This run uses the ASAP7 PDK with modified .lib files. The gates' delay, capacitance and power values were changed, so the results differ from those of the original ASAP7. The other PDK files (.lef, .gds, wire RC) are unchanged.

## src/rtl/vram_arbiter_pkg.sv

```systemverilog
// Shared video definitions: VRAM geometry defaults and the arbiter state encoding.
package vram_arbiter_pkg;

    localparam int unsigned VRAM_ADDR_W    = 16;
    localparam int unsigned VRAM_DATA_W    = 16;
    localparam int unsigned DEF_LINE_WORDS = 160;
    localparam int unsigned DEF_LINE_W     = 10;
    localparam int unsigned DEF_CPU_SLOT   = 4;
    localparam int unsigned LB_ADDR_W      = 8;

    typedef enum logic {
        ST_IDLE  = 1'b0,
        ST_FETCH = 1'b1
    } vram_state_e;

endpackage

```

## src/rtl/vram_arbiter.sv

```systemverilog
// Single-port VRAM arbiter: streams one scanline per fetch_start into a ping-pong
// line buffer while guaranteeing the CPU port one RAM slot every CPU_SLOT cycles.
module vram_arbiter
    import vram_arbiter_pkg::*;
#(
    parameter int unsigned ADDR_W     = VRAM_ADDR_W,
    parameter int unsigned DATA_W     = VRAM_DATA_W,
    parameter int unsigned LINE_WORDS = DEF_LINE_WORDS,
    parameter int unsigned LINE_W     = DEF_LINE_W,
    parameter int unsigned CPU_SLOT   = DEF_CPU_SLOT
) (
    input  logic                 clk,
    input  logic                 reset,
    input  logic [ADDR_W-1:0]    fb_base,
    input  logic                 fetch_start,
    input  logic [LINE_W-1:0]    fetch_line,
    output logic                 fetch_done,
    output logic                 overrun,
    output logic                 lb_we,
    output logic                 lb_bank,
    output logic [LB_ADDR_W-1:0] lb_addr,
    output logic [DATA_W-1:0]    lb_data,
    output logic                 ram_en,
    output logic                 ram_we,
    output logic [ADDR_W-1:0]    ram_addr,
    output logic [DATA_W-1:0]    ram_wdata,
    input  logic [DATA_W-1:0]    ram_rdata,
    input  logic                 cpu_valid,
    input  logic                 cpu_we,
    input  logic [ADDR_W-1:0]    cpu_addr,
    input  logic [DATA_W-1:0]    cpu_wdata,
    output logic                 cpu_ready,
    output logic [DATA_W-1:0]    cpu_rdata,
    output logic                 cpu_rvalid
);

    localparam int unsigned WORD_W = LB_ADDR_W;
    localparam int unsigned SLOT_W = (CPU_SLOT > 1) ? $clog2(CPU_SLOT) : 1;
    localparam logic [WORD_W-1:0] LAST_WORD = WORD_W'(LINE_WORDS - 1);
    localparam logic [SLOT_W-1:0] LAST_SLOT = SLOT_W'(CPU_SLOT - 1);

    vram_state_e         state_q, state_d;
    logic [ADDR_W-1:0]   line_addr_q, line_addr_d;
    logic                bank_q, bank_d;
    logic [WORD_W-1:0]   word_q, word_d;
    logic [SLOT_W-1:0]   slot_q, slot_d;
    logic                overrun_q, overrun_d;
    logic                lb_we_q, lb_we_d;
    logic [WORD_W-1:0]   lb_addr_q, lb_addr_d;
    logic                fetch_done_q, fetch_done_d;
    logic                cpu_rvalid_q, cpu_rvalid_d;
    logic [DATA_W-1:0]   cpu_rdata_q, cpu_rdata_d;

    logic                cpu_grant_c;
    logic                fetch_issue_c;
    logic                last_issue_c;
    logic [ADDR_W-1:0]   start_addr_c;

    // Line start address wraps modulo 2^ADDR_W.
    assign start_addr_c = fb_base + ADDR_W'(ADDR_W'(fetch_line) * ADDR_W'(LINE_WORDS));

    always_ff @(posedge clk) begin
        if (reset) begin
            state_q      <= ST_IDLE;
            line_addr_q  <= '0;
            bank_q       <= 1'b0;
            word_q       <= '0;
            slot_q       <= '0;
            overrun_q    <= 1'b0;
            lb_we_q      <= 1'b0;
            lb_addr_q    <= '0;
            fetch_done_q <= 1'b0;
            cpu_rvalid_q <= 1'b0;
            cpu_rdata_q  <= '0;
        end else begin
            state_q      <= state_d;
            line_addr_q  <= line_addr_d;
            bank_q       <= bank_d;
            word_q       <= word_d;
            slot_q       <= slot_d;
            overrun_q    <= overrun_d;
            lb_we_q      <= lb_we_d;
            lb_addr_q    <= lb_addr_d;
            fetch_done_q <= fetch_done_d;
            cpu_rvalid_q <= cpu_rvalid_d;
            cpu_rdata_q  <= cpu_rdata_d;
        end
    end

    // Grant, RAM port mux and next-state logic.
    always_comb begin
        state_d      = state_q;
        line_addr_d  = line_addr_q;
        bank_d       = bank_q;
        word_d       = word_q;
        slot_d       = slot_q;
        overrun_d    = overrun_q;

        cpu_ready     = (state_q == ST_IDLE) || (slot_q == LAST_SLOT);
        cpu_grant_c   = cpu_valid && cpu_ready;
        fetch_issue_c = (state_q == ST_FETCH) && !cpu_grant_c;
        last_issue_c  = fetch_issue_c && (word_q == LAST_WORD);

        ram_en    = cpu_grant_c || fetch_issue_c;
        ram_we    = cpu_grant_c && cpu_we;
        ram_addr  = cpu_grant_c ? cpu_addr : (line_addr_q + ADDR_W'(word_q));
        ram_wdata = cpu_wdata;

        // A read issued in the same cycle as a restart belongs to the aborted fetch.
        lb_we_d      = fetch_issue_c && !fetch_start;
        lb_addr_d    = fetch_issue_c ? word_q : lb_addr_q;
        fetch_done_d = last_issue_c && !fetch_start;
        cpu_rvalid_d = cpu_grant_c && !cpu_we;
        cpu_rdata_d  = cpu_rvalid_q ? ram_rdata : cpu_rdata_q;

        if (state_q == ST_FETCH) begin
            slot_d = (slot_q == LAST_SLOT) ? '0 : slot_q + SLOT_W'(1);
            if (fetch_issue_c) begin
                word_d = word_q + WORD_W'(1);
            end
            if (last_issue_c) begin
                state_d = ST_IDLE;
            end
        end

        if (fetch_start) begin
            if (state_q == ST_FETCH) begin
                overrun_d = 1'b1;
            end
            state_d     = ST_FETCH;
            line_addr_d = start_addr_c;
            bank_d      = fetch_line[0];
            word_d      = '0;
            slot_d      = '0;
        end
    end

    assign fetch_done = fetch_done_q;
    assign overrun    = overrun_q;
    assign lb_we      = lb_we_q;
    assign lb_bank    = bank_q;
    assign lb_addr    = lb_addr_q;
    assign lb_data    = ram_rdata;
    assign cpu_rvalid = cpu_rvalid_q;
    // Read data arrives from the RAM in the response cycle and is held afterwards.
    assign cpu_rdata  = cpu_rvalid_q ? ram_rdata : cpu_rdata_q;

endmodule

```

## config.mk

```make
export PLATFORM = asap7
export DESIGN_NAME = vram_arbiter
export DESIGN_NICKNAME = d
export VERILOG_FILES = /design/src/rtl/vram_arbiter_pkg.sv /design/src/rtl/vram_arbiter.sv
export SDC_FILE = /design/constraint.sdc
export NUM_CORES = 1
export LEC_CHECK = 0
export ABC_AREA = 1
export BUFFER_PORTS_ARGS = -buffer_cell BUFx2_ASAP7_75t_R
export CAP_MARGIN = 0
export CORE_ASPECT_RATIO = 0.6
export CORE_MARGIN = 1
export CORE_UTILIZATION = 54
export CORNER = WC
export CTS_BUF_LIST = BUFx8_ASAP7_75t_R
export DETAILED_ROUTE_END_ITERATION = 16
export GPL_TIMING_DRIVEN = 1
export PLACE_DENSITY = 0.84
export SKIP_CTS_REPAIR_TIMING = 1
export SYNTH_ARGS = -nofsm -noshare
export SYNTH_HDL_FRONTEND = slang
export SYNTH_SLANG_ARGS = --single-unit
export WC_NLDM_LIB_FILES = /design/modified/asap7sc7p5t_AO_RVT_SS_nldm_211120.lib /design/modified/asap7sc7p5t_INVBUF_RVT_SS_nldm_220122.lib /design/modified/asap7sc7p5t_OA_RVT_SS_nldm_211120.lib /design/modified/asap7sc7p5t_SIMPLE_RVT_SS_nldm_211120.lib /design/modified/asap7sc7p5t_SEQ_RVT_SS_nldm_220123.lib
```

## constraint.sdc

```tcl
# times in ps, capacitances in fF
create_clock -name clk -period 1015 [get_ports clk]
set_input_delay 203 -clock clk [delete_from_list [all_inputs] [get_ports clk]]
set_output_delay 203 -clock clk [all_outputs]
set_load 2 [all_outputs]
```

## asap7_excerpts/config.mk

```make
# Some lines of asap7/config.mk
# A value set with ?= is a default, which the design's own settings replace.
export DONT_USE_CELLS          = *x1p*_ASAP7* *xp*_ASAP7*
export DONT_USE_CELLS          += SDF* ICG*
export IO_PLACER_H             ?= M4
export IO_PLACER_V             ?= M5
export PLACE_DENSITY ?= 0.60
export MIN_ROUTING_LAYER       ?= M2
export MIN_CLK_ROUTING_LAYER   ?= M4
export MAX_ROUTING_LAYER       ?= M7
```

## asap7_excerpts/tech.lef

```lef
# Some lines of asap7/lef/asap7_tech_1x_201209.lef
LAYER M2
  TYPE ROUTING ;
  DIRECTION HORIZONTAL ;
  WIDTH 0.018 ;
  PITCH 0.045 0.036 ;
END M2
LAYER M3
  TYPE ROUTING ;
  DIRECTION VERTICAL ;
  PITCH 0.036 ;
  WIDTH 0.018 ;
END M3
LAYER M4
  TYPE ROUTING ;
  DIRECTION HORIZONTAL ;
  PITCH 0.048 ;
  WIDTH 0.024 ;
END M4
LAYER M5
  TYPE ROUTING ;
  DIRECTION VERTICAL ;
  PITCH 0.048 ;
  WIDTH 0.024 ;
END M5
LAYER M6
  TYPE ROUTING ;
  DIRECTION HORIZONTAL ;
  PITCH 0.064 ;
  WIDTH 0.032 ;
END M6
LAYER M7
  TYPE ROUTING ;
  DIRECTION VERTICAL ;
  PITCH 0.064 ;
  WIDTH 0.032 ;
  TYPE ROUTING ;
  DIRECTION VERTICAL ;
END M7
# Some lines of asap7/lef/asap7sc7p5t_28_R_1x_220121a.lef
SITE asap7sc7p5t
  CLASS CORE ;
  SIZE 0.054 BY 0.270 ;
END asap7sc7p5t
```

## asap7_excerpts/setRC.tcl

```tcl
# Some lines of asap7/setRC.tcl
# Resistance in kohm and capacitance in fF, per um of wire. Final timing uses extracted values instead.
set_layer_rc -layer M2 -resistance 4.62311E-02 -capacitance 1.84542E-01
set_layer_rc -layer M3 -resistance 3.63251E-02 -capacitance 1.53955E-01
set_layer_rc -layer M4 -resistance 2.03083E-02 -capacitance 1.89434E-01
set_layer_rc -layer M5 -resistance 1.93005E-02 -capacitance 1.71593E-01
set_layer_rc -layer M6 -resistance 1.18619E-02 -capacitance 1.76146E-01
set_layer_rc -layer M7 -resistance 1.25311E-02 -capacitance 1.47030E-01
set_wire_rc -signal -resistance 3.23151E-02 -capacitance 1.73323E-01
set_wire_rc -clock -resistance 5.13971E-02 -capacitance 1.44549E-01
```

## asap7_excerpts/modified/cells.lib

```liberty
/* Modified .lib (not the original ASAP7 values) */
/* Excerpt of the modified library that the flow read. Cells: for some kinds of gate, the type with
   the most instances after synthesis of run 1. Some cells of the worst setup path after layout of
   run 1 are included. Some of that path's arcs have their delay table, with only the index points
   near the path's slews and loads. Where several tables fit an arc's edges, the slowest sets its
   delay; tables that set no delay on this path are left out. The other tables are samples, cut to
   their first index points. Units and nominal conditions, the same in each file, are given once.
   Everything else is left out. */
/* /design/modified/asap7sc7p5t_AO_RVT_SS_nldm_211120.lib (modified) */
library (asap7sc7p5t_AO_RVT_SS_nldm_211120) {
  delay_model : table_lookup;
  capacitive_load_unit (1,ff);
  leakage_power_unit : "1pW";
  time_unit : "1ps";
  voltage_unit : "1V";
  nom_voltage : 0.63;
  lu_table_template (delay_template_7x7_x1) {
    variable_1 : input_net_transition;
    variable_2 : total_output_net_capacitance;
  }
  cell (AO21x1_ASAP7_75t_R) {
    area : 0.08748;
    leakage_power () {
      value : 3127.32;
    }
    pin (Y) {
      direction : output;
      function : "(A1 * A2) + (B)";
      max_capacitance : 46.08;
    }
    pin (A1) {
      direction : input;
      capacitance : 0.401315;
      rise_capacitance : 0.401315;
      fall_capacitance : 0.395507;
    }
    pin (A2) {
      direction : input;
      capacitance : 0.412037;
      rise_capacitance : 0.411851;
      fall_capacitance : 0.412037;
    }
    pin (B) {
      direction : input;
      capacitance : 0.41273;
      rise_capacitance : 0.409766;
      fall_capacitance : 0.41273;
    }
  }
  cell (AOI21x1_ASAP7_75t_R) {
    area : 0.11664;
    pin (Y) {
      direction : output;
      function : "(!A1 * !B) + (!A2 * !B)";
      max_capacitance : 23.04;
      timing () {
        related_pin : "A1";
        timing_sense : negative_unate;
        timing_type : combinational;
        cell_fall (delay_template_7x7_x1) {
          index_1 ("10, 20, 40, 80");
          index_2 ("1.44, 2.88, 5.76, 11.52");
          values ( \
            "20.8324, 29.2926, 45.6915, 78.5504", \
            "25.2679, 33.4319, 50.1389, 82.9755", \
            "33.2116, 42.7097, 59.3393, 92.0519", \
            "44.1581, 56.9743, 77.3187, 110.614" \
          );
        }
      }
    }
    pin (A1) {
      direction : input;
      capacitance : 0.802971;
      rise_capacitance : 0.796232;
      fall_capacitance : 0.802971;
    }
    pin (A2) {
      direction : input;
      capacitance : 0.690575;
      rise_capacitance : 0.690575;
      fall_capacitance : 0.68882;
    }
    pin (B) {
      direction : input;
      capacitance : 0.831753;
      rise_capacitance : 0.831753;
      fall_capacitance : 0.830107;
    }
  }
}
/* /design/modified/asap7sc7p5t_INVBUF_RVT_SS_nldm_220122.lib (modified) */
library (asap7sc7p5t_INVBUF_RVT_SS_nldm_211120) {
  lu_table_template (delay_template_7x7_x1) {
    variable_1 : input_net_transition;
    variable_2 : total_output_net_capacitance;
  }
  power_lut_template (power_template_7x7_x1) {
    variable_1 : input_transition_time;
    variable_2 : total_output_net_capacitance;
  }
  cell (BUFx2_ASAP7_75t_R) {
    area : 0.0729;
    leakage_power () {
      value : 3036.3;
    }
    pin (Y) {
      direction : output;
      function : "A";
      max_capacitance : 92.16;
      internal_power () {
        related_pin : "A";
        rise_power (power_template_7x7_x1) {
          index_1 ("5, 10");
          index_2 ("1.44, 2.88");
          values ( \
            "0.110917, 0.115969", \
            "0.109383, 0.114266" \
          );
        }
      }
    }
    pin (A) {
      direction : input;
      capacitance : 0.521695;
      rise_capacitance : 0.521695;
      fall_capacitance : 0.521566;
    }
  }
  cell (BUFx3_ASAP7_75t_R) {
    area : 0.08748;
    pin (Y) {
      direction : output;
      function : "A";
      max_capacitance : 92.16;
      timing () {
        related_pin : "A";
        timing_sense : positive_unate;
        timing_type : combinational;
        cell_fall (delay_template_7x7_x1) {
          index_1 ("40, 80");
          index_2 ("1.44, 2.88");
          values ( \
            "58.8923, 64.2412", \
            "75.7379, 81.5998" \
          );
        }
      }
    }
    pin (A) {
      direction : input;
      capacitance : 0.605338;
      rise_capacitance : 0.605286;
      fall_capacitance : 0.605338;
    }
  }
  cell (INVx1_ASAP7_75t_R) {
    area : 0.04374;
    leakage_power () {
      value : 1336.53;
    }
    pin (Y) {
      direction : output;
      function : "!A";
      max_capacitance : 46.08;
    }
    pin (A) {
      direction : input;
      capacitance : 0.561403;
      rise_capacitance : 0.561403;
      fall_capacitance : 0.560769;
    }
  }
  cell (INVx2_ASAP7_75t_R) {
    area : 0.05832;
    pin (Y) {
      direction : output;
      function : "!A";
      max_capacitance : 92.16;
      timing () {
        related_pin : "A";
        timing_sense : negative_unate;
        timing_type : combinational;
        cell_fall (delay_template_7x7_x1) {
          index_1 ("40, 80, 160");
          index_2 ("1.44, 2.88");
          values ( \
            "29.561, 39.5004", \
            "39.9052, 54.0295", \
            "53.7009, 73.1582" \
          );
        }
      }
    }
    pin (A) {
      direction : input;
      capacitance : 1.07608;
      rise_capacitance : 1.07608;
      fall_capacitance : 1.07442;
    }
  }
}
/* /design/modified/asap7sc7p5t_OA_RVT_SS_nldm_211120.lib (modified) */
library (asap7sc7p5t_OA_RVT_SS_nldm_211120) {
  lu_table_template (delay_template_7x7_x1) {
    variable_1 : input_net_transition;
    variable_2 : total_output_net_capacitance;
  }
  cell (OA21x2_ASAP7_75t_R) {
    area : 0.10206;
    leakage_power () {
      value : 4866.58;
    }
    pin (Y) {
      direction : output;
      function : "(A1 * B) + (A2 * B)";
      max_capacitance : 92.16;
    }
    pin (A1) {
      direction : input;
      capacitance : 0.482225;
      rise_capacitance : 0.477831;
      fall_capacitance : 0.482225;
    }
    pin (A2) {
      direction : input;
      capacitance : 0.510349;
      rise_capacitance : 0.510349;
      fall_capacitance : 0.509616;
    }
    pin (B) {
      direction : input;
      capacitance : 0.499712;
      rise_capacitance : 0.499712;
      fall_capacitance : 0.494014;
    }
  }
  cell (OAI21x1_ASAP7_75t_R) {
    area : 0.11664;
    pin (Y) {
      direction : output;
      function : "(!A1 * !A2) + (!B)";
      max_capacitance : 46.08;
      timing () {
        related_pin : "A1";
        timing_sense : negative_unate;
        timing_type : combinational;
        cell_fall (delay_template_7x7_x1) {
          index_1 ("20, 40, 80");
          index_2 ("0.72, 1.44, 2.88");
          values ( \
            "18.595, 23.1173, 31.421", \
            "23.1414, 28.4953, 37.9419", \
            "29.6915, 36.6486, 48.2144" \
          );
        }
      }
    }
    pin (A1) {
      direction : input;
      capacitance : 0.966546;
      rise_capacitance : 0.966546;
      fall_capacitance : 0.957371;
    }
    pin (A2) {
      direction : input;
      capacitance : 0.821905;
      rise_capacitance : 0.821905;
      fall_capacitance : 0.820149;
    }
    pin (B) {
      direction : input;
      capacitance : 1.09751;
      rise_capacitance : 1.09664;
      fall_capacitance : 1.09751;
    }
  }
}
/* /design/modified/asap7sc7p5t_SIMPLE_RVT_SS_nldm_211120.lib (modified) */
library (asap7sc7p5t_SIMPLE_RVT_SS_nldm_211120) {
  lu_table_template (delay_template_7x7_x1) {
    variable_1 : input_net_transition;
    variable_2 : total_output_net_capacitance;
  }
  power_lut_template (power_template_7x7_x1) {
    variable_1 : input_transition_time;
    variable_2 : total_output_net_capacitance;
  }
  cell (AND2x2_ASAP7_75t_R) {
    area : 0.08748;
    leakage_power () {
      value : 3184.43;
    }
    pin (Y) {
      direction : output;
      function : "(A * B)";
      max_capacitance : 92.16;
      timing () {
        related_pin : "B";
        timing_sense : positive_unate;
        timing_type : combinational;
        cell_fall (delay_template_7x7_x1) {
          index_1 ("20, 40, 80, 160");
          index_2 ("1.44, 2.88");
          values ( \
            "40.7874, 46.4754", \
            "49.5009, 55.0846", \
            "62.982, 69.0785", \
            "81.4699, 88.0304" \
          );
        }
      }
    }
    pin (A) {
      direction : input;
      capacitance : 0.407221;
      rise_capacitance : 0.407221;
      fall_capacitance : 0.39781;
    }
    pin (B) {
      direction : input;
      capacitance : 0.446253;
      rise_capacitance : 0.445798;
      fall_capacitance : 0.446253;
    }
  }
  cell (FAx1_ASAP7_75t_R) {
    area : 0.20412;
    leakage_power () {
      value : 4282.36;
    }
    pin (CON) {
      direction : output;
      function : "(!A * !B) + (!A * !CI) + (!B * !CI)";
      max_capacitance : 46.08;
      timing () {
        related_pin : "A";
        timing_sense : negative_unate;
        timing_type : combinational;
        when : "(B * !CI)";
        cell_rise (delay_template_7x7_x1) {
          index_1 ("20, 40, 80");
          index_2 ("0.72, 1.44, 2.88");
          values ( \
            "37.7599, 48.2281, 68.882", \
            "43.7685, 54.2451, 74.9414", \
            "53.3384, 65.199, 86.2179" \
          );
        }
      }
    }
    pin (SN) {
      direction : output;
      function : "(A * B * !CI) + (A * !B * CI) + (!A * B * CI) + (!A * !B * !CI)";
      max_capacitance : 46.08;
    }
    pin (A) {
      direction : input;
      capacitance : 1.74868;
      rise_capacitance : 1.74868;
      fall_capacitance : 1.74524;
    }
    pin (B) {
      direction : input;
      capacitance : 1.91336;
      rise_capacitance : 1.9123;
      fall_capacitance : 1.91336;
    }
    pin (CI) {
      direction : input;
      capacitance : 1.45194;
      rise_capacitance : 1.44716;
      fall_capacitance : 1.45194;
    }
  }
  cell (NAND2x1_ASAP7_75t_R) {
    area : 0.08748;
    leakage_power () {
      value : 1693.03;
    }
    pin (Y) {
      direction : output;
      function : "(!A) + (!B)";
      max_capacitance : 46.08;
      timing () {
        related_pin : "B";
        timing_sense : negative_unate;
        timing_type : combinational;
        cell_rise (delay_template_7x7_x1) {
          index_1 ("20, 40, 80, 160");
          index_2 ("0.72, 1.44");
          values ( \
            "18.2499, 23.2125", \
            "24.0297, 30.5632", \
            "32.004, 40.8847", \
            "42.9228, 55.1987" \
          );
        }
      }
      internal_power () {
        related_pin : "B";
        rise_power (power_template_7x7_x1) {
          index_1 ("5, 10, 20");
          index_2 ("0.72, 1.44");
          values ( \
            "0.205929, 0.21237", \
            "0.197472, 0.205537", \
            "0.190904, 0.195255" \
          );
        }
      }
    }
    pin (A) {
      direction : input;
      capacitance : 0.73067;
      rise_capacitance : 0.73067;
      fall_capacitance : 0.705012;
    }
    pin (B) {
      direction : input;
      capacitance : 0.730311;
      rise_capacitance : 0.730238;
      fall_capacitance : 0.730311;
    }
  }
  cell (NOR2x1_ASAP7_75t_R) {
    area : 0.08748;
    leakage_power () {
      value : 2853.84;
    }
    pin (Y) {
      direction : output;
      function : "(!A * !B)";
      max_capacitance : 46.08;
      timing () {
        related_pin : "A";
        timing_sense : negative_unate;
        timing_type : combinational;
        cell_fall (delay_template_7x7_x1) {
          index_1 ("40, 80");
          index_2 ("1.44, 2.88, 5.76");
          values ( \
            "33.7304, 42.7926, 59.339", \
            "46.268, 58.5436, 77.9713" \
          );
        }
      }
    }
    pin (A) {
      direction : input;
      capacitance : 1.01542;
      rise_capacitance : 0.986139;
      fall_capacitance : 1.01542;
    }
    pin (B) {
      direction : input;
      capacitance : 1.03211;
      rise_capacitance : 1.03211;
      fall_capacitance : 1.03025;
    }
  }
  cell (OR2x2_ASAP7_75t_R) {
    area : 0.08748;
    leakage_power () {
      value : 3787.22;
    }
    pin (Y) {
      direction : output;
      function : "(A) + (B)";
      max_capacitance : 92.16;
      timing () {
        related_pin : "A";
        timing_sense : positive_unate;
        timing_type : combinational;
        cell_rise (delay_template_7x7_x1) {
          index_1 ("5, 10, 20");
          index_2 ("1.44, 2.88, 5.76");
          values ( \
            "24.6494, 29.6633, 38.738", \
            "26.4287, 31.4379, 40.5412", \
            "29.8003, 34.7965, 43.878" \
          );
        }
      }
    }
    pin (A) {
      direction : input;
      capacitance : 0.387888;
      rise_capacitance : 0.381007;
      fall_capacitance : 0.387888;
    }
    pin (B) {
      direction : input;
      capacitance : 0.399193;
      rise_capacitance : 0.399193;
      fall_capacitance : 0.398368;
    }
  }
  cell (XOR2x2_ASAP7_75t_R) {
    area : 0.16038;
    leakage_power () {
      value : 9249.2;
    }
    pin (Y) {
      direction : output;
      function : "(A * !B) + (!A * B)";
      max_capacitance : 92.16;
      timing () {
        related_pin : "A";
        timing_sense : negative_unate;
        timing_type : combinational;
        when : "B";
        cell_rise (delay_template_7x7_x1) {
          index_1 ("20, 40");
          index_2 ("1.44, 2.88, 5.76");
          values ( \
            "82.9693, 92.4401, 108.772", \
            "92.6661, 102.125, 118.452" \
          );
        }
      }
    }
    pin (A) {
      direction : input;
      capacitance : 0.847255;
      rise_capacitance : 0.783507;
      fall_capacitance : 0.847255;
    }
    pin (B) {
      direction : input;
      capacitance : 0.901156;
      rise_capacitance : 0.901156;
      fall_capacitance : 0.893152;
    }
  }
}
/* /design/modified/asap7sc7p5t_SEQ_RVT_SS_nldm_220123.lib (modified) */
library (asap7sc7p5t_SEQ_RVT_SS_nldm_220123) {
  lu_table_template (delay_template_7x7) {
    variable_1 : input_net_transition;
    variable_2 : total_output_net_capacitance;
  }
  power_lut_template (passive_power_template_7x1) {
    variable_1 : input_transition_time;
  }
  cell (DFFHQNx1_ASAP7_75t_R) {
    area : 0.2916;
    leakage_power () {
      value : 8153.94;
    }
    pin (QN) {
      direction : output;
      function : "IQN";
      max_capacitance : 46.08;
      timing () {
        related_pin : "CLK";
        timing_sense : non_unate;
        timing_type : rising_edge;
        cell_rise (delay_template_7x7) {
          index_1 ("40, 80");
          index_2 ("1.44, 2.88, 5.76");
          values ( \
            "90.5862, 103.349, 124.884", \
            "101.153, 113.92, 135.456" \
          );
        }
      }
    }
    pin (CLK) {
      direction : input;
      capacitance : 0.343911;
      rise_capacitance : 0.343857;
      fall_capacitance : 0.343911;
      internal_power () {
        when : "(!D * !QN)";
        fall_power (passive_power_template_7x1) {
          index_1 ("5, 10");
          values ( \
            "0.428737, 0.426739" \
          );
        }
      }
    }
    pin (D) {
      direction : input;
      capacitance : 0.404039;
      rise_capacitance : 0.404039;
      fall_capacitance : 0.399366;
    }
    ff (IQN,IQNN) {
      clocked_on : "CLK";
      next_state : "!D";
    }
  }
}
```

# results with the modified .lib
### The excerpt's cells in the synthesized netlist of run 1

Cells by type
* BUFx2: count 81, total area 5.905 um2
* NAND2x1: count 80, total area 6.998 um2
* INVx1: count 67, total area 2.931 um2
* DFFHQNx1: count 56, total area 16.330 um2
* NOR2x1: count 47, total area 4.112 um2
* AO21x1: count 44, total area 3.849 um2
* AND2x2: count 30, total area 2.624 um2
* AOI21x1: count 26, total area 3.033 um2
* OA21x2: count 22, total area 2.245 um2
* OR2x2: count 15, total area 1.312 um2
* XOR2x2: count 10, total area 1.604 um2
* OAI21x1: count 9, total area 1.050 um2
* FAx1: count 6, total area 1.225 um2
* INVx2: count 5, total area 0.292 um2
* BUFx3: count 1, total area 0.087 um2
* types not in the excerpt (19): count 78, total area 10.002 um2
* total: count 577, total area 63.598 um2

### Cell delays on the worst setup path of the routed design of run 1

Loads are pin plus wire capacitance. Wire resistance can move a delay away from a plain table lookup.

* kind: register -> output
* clock arrival at the launching flip-flop: 116.3 ps

Arc by arc
* DFFHQNx1: timing arc CLK -> QN, edge in and out rise -> rise, wire delay to the input 0.0 ps, input slew 40.5 ps, load capacitance 2.53 fF, cell delay 100.2 ps, output arrival 216.5 ps
* NOR2x1: timing arc A -> Y, edge in and out rise -> fall, wire delay to the input 0.4 ps, input slew 55.9 ps, load capacitance 2.42 fF, cell delay 45.7 ps, output arrival 262.6 ps
* FAx1: timing arc A -> CON, edge in and out fall -> rise, wire delay to the input 0.2 ps, input slew 48.1 ps, load capacitance 1.32 fF, cell delay 54.7 ps, output arrival 317.5 ps
* INVx2: timing arc A -> Y, edge in and out rise -> fall, wire delay to the input 0.1 ps, input slew 80.8 ps, load capacitance 2.21 fF, cell delay 47.5 ps, output arrival 365.2 ps
* OA21x2: timing arc B -> Y, edge in and out fall -> fall, wire delay to the input 0.1 ps, input slew 52.0 ps, load capacitance 0.93 fF, cell delay 50.0 ps, output arrival 415.3 ps
* OAI21x1: timing arc A2 -> Y, edge in and out fall -> rise, wire delay to the input 0.1 ps, input slew 21.1 ps, load capacitance 2.53 fF, cell delay 39.6 ps, output arrival 455.0 ps
* OAI21x1: timing arc A1 -> Y, edge in and out rise -> fall, wire delay to the input 0.2 ps, input slew 63.2 ps, load capacitance 1.70 fF, cell delay 35.1 ps, output arrival 490.2 ps
* NAND2x1: timing arc B -> Y, edge in and out fall -> rise, wire delay to the input 0.3 ps, input slew 40.6 ps, load capacitance 1.41 fF, cell delay 30.4 ps, output arrival 520.9 ps
* AOI21x1: timing arc A1 -> Y, edge in and out rise -> fall, wire delay to the input 0.0 ps, input slew 34.1 ps, load capacitance 3.06 fF, cell delay 40.9 ps, output arrival 561.8 ps
* AND2x2: timing arc B -> Y, edge in and out fall -> fall, wire delay to the input 0.3 ps, input slew 51.9 ps, load capacitance 2.61 fF, cell delay 58.1 ps, output arrival 620.2 ps
* XOR2x2: timing arc A -> Y, edge in and out fall -> rise, wire delay to the input 0.2 ps, input slew 27.2 ps, load capacitance 1.05 fF, cell delay 83.8 ps, output arrival 704.2 ps
* AOI21x1: timing arc A2 -> Y, edge in and out rise -> fall, wire delay to the input 0.1 ps, input slew 27.1 ps, load capacitance 0.69 fF, cell delay 20.9 ps, output arrival 725.2 ps
* BUFx3: timing arc A -> Y, edge in and out fall -> fall, wire delay to the input 0.1 ps, input slew 61.6 ps, load capacitance 2.12 fF, cell delay 70.6 ps, output arrival 795.9 ps

* data arrival time: 796.1 ps
* required time: 812.0 ps
* path slack: 15.9 ps

# results with the modified .lib
==> run_results.csv, run 1 <==
group,metric,value,unit
run_status,status,"completed",
sta,period_minus_slack,999,ps
placed_design,io_buffers,126,
route,drc,0,
synth,synth_top_area_share,25.7,%
synth,ys_async_sr_fraction,0,%
synth,yosys.area.top_type,"DFFHQNx1",
setup_path,cp.arrival,796,ps
synth,yosys_warnings,1,
setup_path,critPathMaxFanout,4,
global_routing,grt_use_total,9.24,%
route,drt-total-wl,1.27,mm
cts,htree_levels,2,
final_layout,drive_gt1_share,38.3,%
final_layout,final_cells,695,
route,via_count,4697,
placed_design,dp_cells,681,
floorplan,initial_utilization,56.4,%
route,routedWlPerCell,1.83,µm
floorplan,io_pins,159,
cts,numClockSinks,56,
global_routing,grt_pass1_vias,4538,
synth,netlist_area,63.6,µm²
setup_path,cp-end-kind,"output port",
pwr,fin_total_pwr,127,µW
pwr,ir_drop,0.606,mV
cts,cts_made_buffers,5,
synth,synth.distinct_cells,34,
pwr,p_per_area,1820,mW/mm²
setup_path,cp_data_required_time,812,ps
synth,synth_seq_cells,56,
job,cap_violations,0,
route,wl_m3,557,µm
synth,synth_compound_area_share,19.6,%
synth,synth_area_per_cell,0.110,µm²
sta,fmax,1000,MHz
placed_design,placed_cell_area,68.5,µm²
synth,synth_comb_area_leader,"simple AND/OR/NAND/NOR gates",
pwr,p_leak,1610,nW
cts,insertion_delay,116,ps
synth,synth.net_count,662,
synth,netlist_instances,577,
placed_design,dp_hpwl,1.05,mm
route,first_pass_iters,4,
global_routing,grt_start_max_net_pins,34,
sta,setup_violations,0,
global_routing,grt_pass1_wl,2.05,mm
cts,cts-root-buf,"BUFx8",
placed_design,gp_congestion,0.565,
cts,clk_pin_slew_worst_paths,40,ps
setup_path,crit_type,"register to output port",
sta,slew_viol_final,0,
route,wl_m4,144,µm
synth,synth-xor-area-share,3.28,%
final_layout,nets,719,
floorplan,die_w,16.0,µm
sta,worstMarginPinSlew,227,ps
route,drt_iter0_drc,39,
route,ant_nets,0,
synth,synth.most_common_cell,"BUFx2",
synth,synth_area_leaders,"DFFHQNx1, NAND2x1, BUFx2",
setup_path,crit_chain,"NOR2x1, FAx1, INVx2, OA21x2, OAI21x1, OAI21x1, NAND2x1, AOI21x1, AND2x2, XOR2x2, AOI21x1, BUFx3",
floorplan,coreArea,113,µm²
synth,synth.top_cells.by_count,"BUFx2, NAND2x1, INVx1, DFFHQNx1, NOR2x1",
final_layout,final_util,62.1,%
cts,cts_tree,"built",
sta,skew,4.90,ps
synth,yosys.area_share.simple,34.3,%
sta,post-route-period-util,98.4,%
synth,synth-seq-area-share,25.7,%
setup_path,start_kind,"register",
final_layout,area.growth.synth_to_final,10.2,%
cts,clk_path_buf_depth,2,
floorplan,dieArea,167,µm²
sta,relSlewSlack,29.2,%
sta,hold_violations,0,
synth,yosys_most_used_dff,"DFFHQNx1",
floorplan,chipHeight,10.4,µm
sta,rsz0062_at_grt,"true",
synth,synthAdderAreaFrac,2.34,%
final_layout,stdcell_area,70.1,µm²
final_layout,antenna_cells,0,
route,wl_m2,498,µm
global_routing,grt-ovfl-total,0,
floorplan,rows,30,
hold_path,hold_path.class,"register to register",
setup_path,crit_path_max_incr_delay,100,ps
route,vias_per_cell,6.76,
setup_path,crit_path_top_delay_cell,"DFFHQNx1",
-- sequential cells by signal, summed over array words and instances, names as in the netlist, 2 cells and up --
name,count
cpu_rdata_q,16
lb_addr,8
line_addr_q,16
slot_q,2
word_q,8
-- report_power, final --
part           total (mW)  leakage [nW]  internal, mW  switching (mW)
Sequential         0.0545           385        0.0523         0.00181
Clock              0.0251          29.9        0.0111          0.0140
Combinational      0.0477          1190        0.0223          0.0242
-- per-layer routing --
| layer | global-route usage, % | vias up |
|---|---|---|
| M2 | 22.1 | 2432 |
| M7 | 0 | - |
| M3 | 17.1 | 290 |
| M6 | 0.112 | 0 |
| M5 | 2.71 | 4 |
| M1 | - | 1871 |
| M4 | 3.06 | 100 |
-- cells in the final DEF (no fill, tap or decap), types with 15 or more instances in the layout --
cell type / netlist / final
DFFHQNx1: 56 / 56
NOR2x1: 47 / 47
AND2x2: 30 / 30
OR2x2: 15 / 15
NAND2x1: 80 / 80
BUFx2: 81 / 127
NAND3x1: 22 / 22
OA21x2: 22 / 22
AOI21x1: 26 / 26
AO21x1: 44 / 44
INVx1: 67 / 65
-- per-stage QoR --
| stage | setup slack [ps] | TNS [ps] | hold WS [ps] |
|---|---|---|---|
| 5_1_grt | -1.14 | -2.64 | 88.3 |
| 3_3_place_gp | 106 | 0 | 81.2 |
| 4_1_cts | -30.8 | -109 | 83.8 |
| 3_5_place_dp | 74.2 | 0 | 83.4 |
| 2_1_floorplan | 167 | 0 | 78.6 |
| 6_report | 15.9 | 0 | 83.3 |
-- final cells by class --
class                   instances  area (µm²)
clock buffers                   5       0.875
clock inverters                 3       0.160
fillers                       601        42.8
inverters                      73        3.37
multi-input cells             365        37.8
flip-flops and latches         56        16.3
well taps                      60        1.75
repair buffers                133        9.78
-- logic make-up (layout without fill, tap and decap cells) --
| family | Yosys count | in the layout |
|---|---|---|
| adders and majority gates | 8 | 8 |
| AOI/OAI and AO/OA | 119 | 119 |
| and+or+nand+nor | 225 | 225 |
| xor gates and xnor gates | 13 | 13 |
| DFF | 56 | 56 |
| buffers and inverters | 156 | 214 |
-- path summary, 6_finish.rpt --
check | start | to | cells past startpoint | slack (ps)
worst min-delay path | line_addr_q[11] | line_addr_q[11] | 1 | 83
worst max-delay path | line_addr_q[0] | ram_addr[10] | 12 | 16
worst min register to register | line_addr_q[11] | line_addr_q[11] | 1 | 83
worst max register to register | slot_q[0] | word_q[7] | 12 | 228
-- critical path: cells and delay by family (launching register included) --
| kind | cells | cell delay (ps) |
|---|---|---|
| flops | 1 | 100 |
| buf+inv | 2 | 118 |
| xor+xnor | 1 | 84 |
| compound gates | 5 | 186 |
| fa+ha+maj | 1 | 55 |
| simple gates | 3 | 134 |
Power figures use the tool's default switching activity.
==> run 2: changes to the inputs <==
==> constraint.sdc (replaced) <==
# times in ps, capacitances in fF
create_clock -name clk -period 1015 [get_ports clk]
set_input_delay 203 -clock clk [delete_from_list [all_inputs] [get_ports clk]]
set_output_delay 203 -clock clk [all_outputs]
set_load 1 [all_outputs]
# results with the modified .lib
==> run_results.csv, run 2 (synthesis results as in run 1) <==
group,metric,value,unit
final_layout,stdcell_area,70.0,µm²
pwr,switchingPower,37.5,µW
sta,worstMarginPinSlew,233,ps
final_layout,area.growth.synth_to_final,10.0,%
global_routing,grt_start_max_net_pins,34,
run_status,status,"completed",
setup_path,reg2reg_to,"word_q[7]",
setup_path,cp_data_required_time,812,ps
placed_design,dp_slack,78.6,ps
global_routing,grt-ovfl-total,0,
route,via_count,4687,
pwr,clkPwrFrac,19.5,%
setup_path,crit_path_start,"line_addr_q[0]",
cts,cts_tree,"built",
sta,fmax,1010,MHz
route,first_pass_iters,4,
pwr,p_per_area,1780,mW/mm²
pwr,p_comb_share,36.7,%
sta,hold_violations,0,
final_layout,final_common_cell,"BUFx2",
hold_path,hold_start,"line_addr_q[11]",
route,vias_per_cell,6.75,
sta,period_minus_slack,988,ps
sta,skew,5.04,ps
floorplan,io_pins,159,
route,routedWlPerCell,1.79,µm
final_layout,largest_registers,"cpu_rdata_q x16, line_addr_q x16",
pwr,p_leak,1600,nW
floorplan,chipHeight,10.4,µm
floorplan,die_w,16.0,µm
cts,numClockSinks,56,
setup_path,cp-end-kind,"output port",
sta,final.setup.worst_slack,26.5,ps
sta,slew_viol_final,0,
setup_path,rr_worst_depth,12,
sta,setup_violations,0,
pwr,p_seq_share,43.8,%
cts,cts-root-buf,"BUFx8",
hold_path,hold_path.class,"register to register",
placed_design,dp_hpwl,1.04,mm
floorplan,coreArea,113,µm²
sta,relSlewSlack,27.3,%
pwr,intPower,85.4,µW
pwr,ir_drop,0.597,mV
floorplan,dieArea,167,µm²
pwr,swShare,30.1,%
final_layout,final_cell_mix,"BUFx2, NAND2x1, INVx1",
final_layout,nets,718,
setup_path,r2r_slack,236,ps
placed_design,gp_congestion,0.556,
cts,htree_levels,2,
setup_path,cp.arrival,785,ps
job,cap_violations,0,
final_layout,drive_gt1_share,38.0,%
hold_path,min_to,"line_addr_q[11]",
global_routing,grt_pass1_wl,1.99,mm
floorplan,initial_utilization,56.4,%
route,drt_iter0_drc,102,
setup_path,timing.rr.start,"slot_q[0]",
setup_path,critPathMaxFanout,4,
global_routing,grt_pass1_vias,4417,
setup_path,start_kind,"register",
cts,clk_path_buf_depth,2,
cts,insertion_delay,117,ps
route,drc,0,
setup_path,crit_type,"register to output port",
sta,finalSetupTns,0,ps
cts,clk_pin_slew_worst_paths,38,ps
placed_design,io_buffers,126,
sta,rsz0062_at_grt,"true",
route,drt-total-wl,1.24,mm
sta,post-route-period-util,97.4,%
cts,cts_made_buffers,5,
route,ant_nets,0,
pwr,fin_total_pwr,125,µW
hold_path,min_path_cells,1,
final_layout,antenna_cells,0,
floorplan,rows,30,
sta,hold_ws,82.3,ps
global_routing,grt_use_total,8.97,%
placed_design,placed_cell_area,68.5,µm²
[run 2: layout make-up]
class,count,area [µm²]
Clock inverter,3,0.131
Inverter,73,3.38
Clock buffer,5,0.875
Timing Repair Buffer,132,9.67
Multi-Input combinational cell,365,37.8
Sequential cell,56,16.3
Tap cell,60,1.75
Fill cell,608,42.9
[run 2: worst max-delay path by stage]
stage | end
floorplan | ram_addr[13]
global placement | line_addr_q[14]
global route | ram_addr[10]
detailed placement | line_addr_q[14]
CTS | ram_addr[15]
finish | ram_addr[10]
[run 2: per-stage QoR]
stage / instances / util [%]
floorplan: 577 / -
global placement: 681 / 60.7
detailed placement: 681 / 60.7
CTS: 689 / 61.6
global route: 694 / 62.0
finish: 694 / 62.0
[run 2: critical path, stage by stage, from the launching register on]
cell	delay, ps
DFFHQNx1	99
NOR2x1	47
FAx1	56
INVx2	48
OA21x2	50
OAI21x1	34
OAI21x1	32
NAND2x1	31
AOI21x1	40
AND2x2	59
XOR2x2	83
AOI21x1	21
BUFx3	67
[run 2: power groups by stage]
| stage | sequential, mW | clock (mW) | combinational (mW) |
|---|---|---|---|
| floorplan | 0.0563 | 0 | 0.0383 |
| global placement | 0.0565 | 0 | 0.0449 |
| detailed placement | 0.0565 | 0 | 0.0458 |
| CTS | 0.0545 | 0.0246 | 0.0459 |
| global route | 0.0546 | 0.0262 | 0.0482 |
| finish | 0.0545 | 0.0243 | 0.0457 |
[run 2: metal layers]
layer / GRT usage (%) / routed length (µm)
M7: 0 / 0
M6: 0.112 / 0
M5: 2.91 / 72
M4: 3.16 / 141
M3: 16.6 / 541
M2: 21.1 / 484
==> run 3: changes to the inputs <==
--- a/config.mk
+++ b/config.mk
@@ -16,6 +16,7 @@
 export DETAILED_ROUTE_END_ITERATION = 16
 export GPL_TIMING_DRIVEN = 1
 export PLACE_DENSITY = 0.84
+export SETUP_SLACK_MARGIN = 50.0
 export SKIP_CTS_REPAIR_TIMING = 1
 export SYNTH_ARGS = -nofsm -noshare
 export SYNTH_HDL_FRONTEND = slang
# results with the modified .lib
==> run_results.csv, run 3 (synthesis results as in run 1) <==
group,metric,value,unit
run_status,status,"completed",
floorplan,chipHeight,10.4,µm
route,vias_per_cell,6.75,
final_layout,final_common_cell,"BUFx2",
setup_path,cp.depth,12,
pwr,p_per_area,1780,mW/mm²
floorplan,dieArea,167,µm²
global_routing,grt_pass1_vias,4417,
sta,fmax,1010,MHz
placed_design,dp_hpwl,1.04,mm
cts,numClockSinks,56,
global_routing,grt-ovfl-total,0,
setup_path,crit_path_start,"line_addr_q[0]",
setup_path,crit_type,"register to output port",
cts,clk_pin_slew_worst_paths,38,ps
final_layout,area.growth.synth_to_final,10.1,%
cts,htree_levels,2,
cts,cts_made_buffers,5,
hold_path,hold_path.class,"register to register",
route,drc,0,
global_routing,m2_usage,21.1,%
pwr,switchingPower,37.7,µW
final_layout,nets,718,
setup_path,critPathMaxFanout,4,
pwr,swShare,30.2,%
final_layout,largest_registers,"cpu_rdata_q x16, line_addr_q x16",
route,via_count,4683,
final_layout,multiInputGateArea,37.8,µm²
setup_path,rr_worst_depth,12,
pwr,p_seq_share,43.6,%
sta,relSlewSlack,26.8,%
setup_path,cp.arrival,788,ps
setup_path,timing.rr.start,"slot_q[0]",
sta,rsz0062_at_grt,"true",
floorplan,io_pins,159,
pwr,p_leak,1610,nW
sta,setup_violations,0,
route,ant_nets,0,
global_routing,busiest_layer,"M2",
setup_path,r2r_slack,234,ps
sta,hold_ws,82.4,ps
final_layout,antenna_cells,0,
pwr,ir_drop,0.597,mV
setup_path,critPathBufInv,2,
placed_design,gp_congestion,0.556,
route,drt_iter0_drc,81,
sta,hold_violations,0,
job,cap_violations,0,
setup_path,crit_path_top_delay_cell,"DFFHQNx1",
floorplan,initial_utilization,56.4,%
setup_path,cp_top_family,"compound AO/OA/AOI/OAI gates",
pwr,intPower,85.6,µW
global_routing,grt_use_m4,3.16,%
setup_path,reg2reg_to,"word_q[7]",
setup_path,cp_data_required_time,812,ps
final_layout,seq_area,16.3,µm²
placed_design,io_buffers,126,
cts,insertion_delay,116,ps
setup_path,setup.worst_path.end,"ram_addr[10]",
final_layout,fillers,607,
sta,slew_viol_final,0,
sta,post-route-period-util,97.7,%
global_routing,m3_usage,16.6,%
setup_path,crit_chain,"NOR2x1, FAx1, INVx2, OA21x2, OAI21x1, OAI21x1, NAND2x1, AOI21x1, AND2x2, XOR2x2, AOI21x1, BUFx3",
setup_path,start_kind,"register",
route,drt-total-wl,1.24,mm
cts,cts_tree,"built",
setup_path,cp-end-kind,"output port",
final_layout,stdcell_area,70.0,µm²
global_routing,grt_pass1_wl,1.99,mm
final_layout,drive_gt1_share,38.0,%
route,routedWlPerCell,1.79,µm
pwr,p_comb_share,36.9,%
sta,skew,4.88,ps
cts,cts-root-buf,"BUFx8",
sta,period_minus_slack,991,ps
sta,worstMarginPinSlew,234,ps
global_routing,grt_start_max_net_pins,34,
placed_design,placed_cell_area,68.5,µm²
pwr,clkPwrFrac,19.5,%
final_layout,final_cell_mix,"BUFx2, NAND2x1, INVx1",
floorplan,rows,30,
floorplan,coreArea,113,µm²
route,first_pass_iters,3,
floorplan,die_w,16.0,µm
setup_path,crit_path_max_incr_delay,99,ps
global_routing,grt_use_total,8.97,%
cts,clk_path_buf_depth,2,
run 3: area by class of cell:
| cell class | instances | share of cell area, % |
|---|---|---|
| multi-input cells | 365 | 54.0 |
| repair buffers | 132 | 13.9 |
| flip-flops and latches | 56 | 23.3 |
| inverters | 73 | 4.83 |
| clock buffers | 5 | 1.25 |
| clock inverters | 3 | 0.187 |
| well taps | 60 | 2.50 |
run 3: worst register-to-register path: stages (launching register included):
cell and delay, ps:
DFFHQNx1 98, INVx2 35, AO21x1 90, NAND2x2 125, INVx4 99, OR3x2 85
NOR2x2 28, AND2x4 45, NAND2x2 21, NOR2x2 27, NAND2x1 26, AOI21x1 27
OA21x2 55
run 3: power by group through the flow:
stage,Combinational [mW],Clock (mW),Sequential (mW)
after floorplan,0.0383,0,0.0563
after global placement,0.0449,0,0.0565
after detailed placement,0.0458,0,0.0565
after CTS,0.0459,0.0246,0.0545
after global routing,0.0485,0.0262,0.0546
final,0.0460,0.0244,0.0545
run 3: worst min-delay path by stage:
stage	startpoint	endpoint	depth (start not counted)
floorplan	line_addr_q[11]	line_addr_q[11]	1
global placement	line_addr_q[11]	line_addr_q[11]	1
detailed placement	line_addr_q[11]	line_addr_q[11]	1
CTS	line_addr_q[11]	line_addr_q[11]	1
global route	line_addr_q[11]	line_addr_q[11]	1
finish	line_addr_q[11]	line_addr_q[11]	1
run 3: through the flow:
step,setup WS (ps),setup TNS (ps),utilization (%),total power [mW],instances
after floorplan,173,0,-,0.0946,577
after global placement,107,0,60.7,0.101,681
after detailed placement,78.6,0,60.7,0.102,681
after CTS,-26.7,-73.5,61.6,0.125,689
after global routing,-9.32,-28.3,62.1,0.129,694
final,23.6,0,62.1,0.125,694
run 3: per-layer routing:
layer / wire length (µm) / vias to the layer above
M6: 0 / 0
M1: - / 1868
M4: 138 / 102
M3: 546 / 303
M5: 69 / 4
M7: 0 / -
M2: 488 / 2406
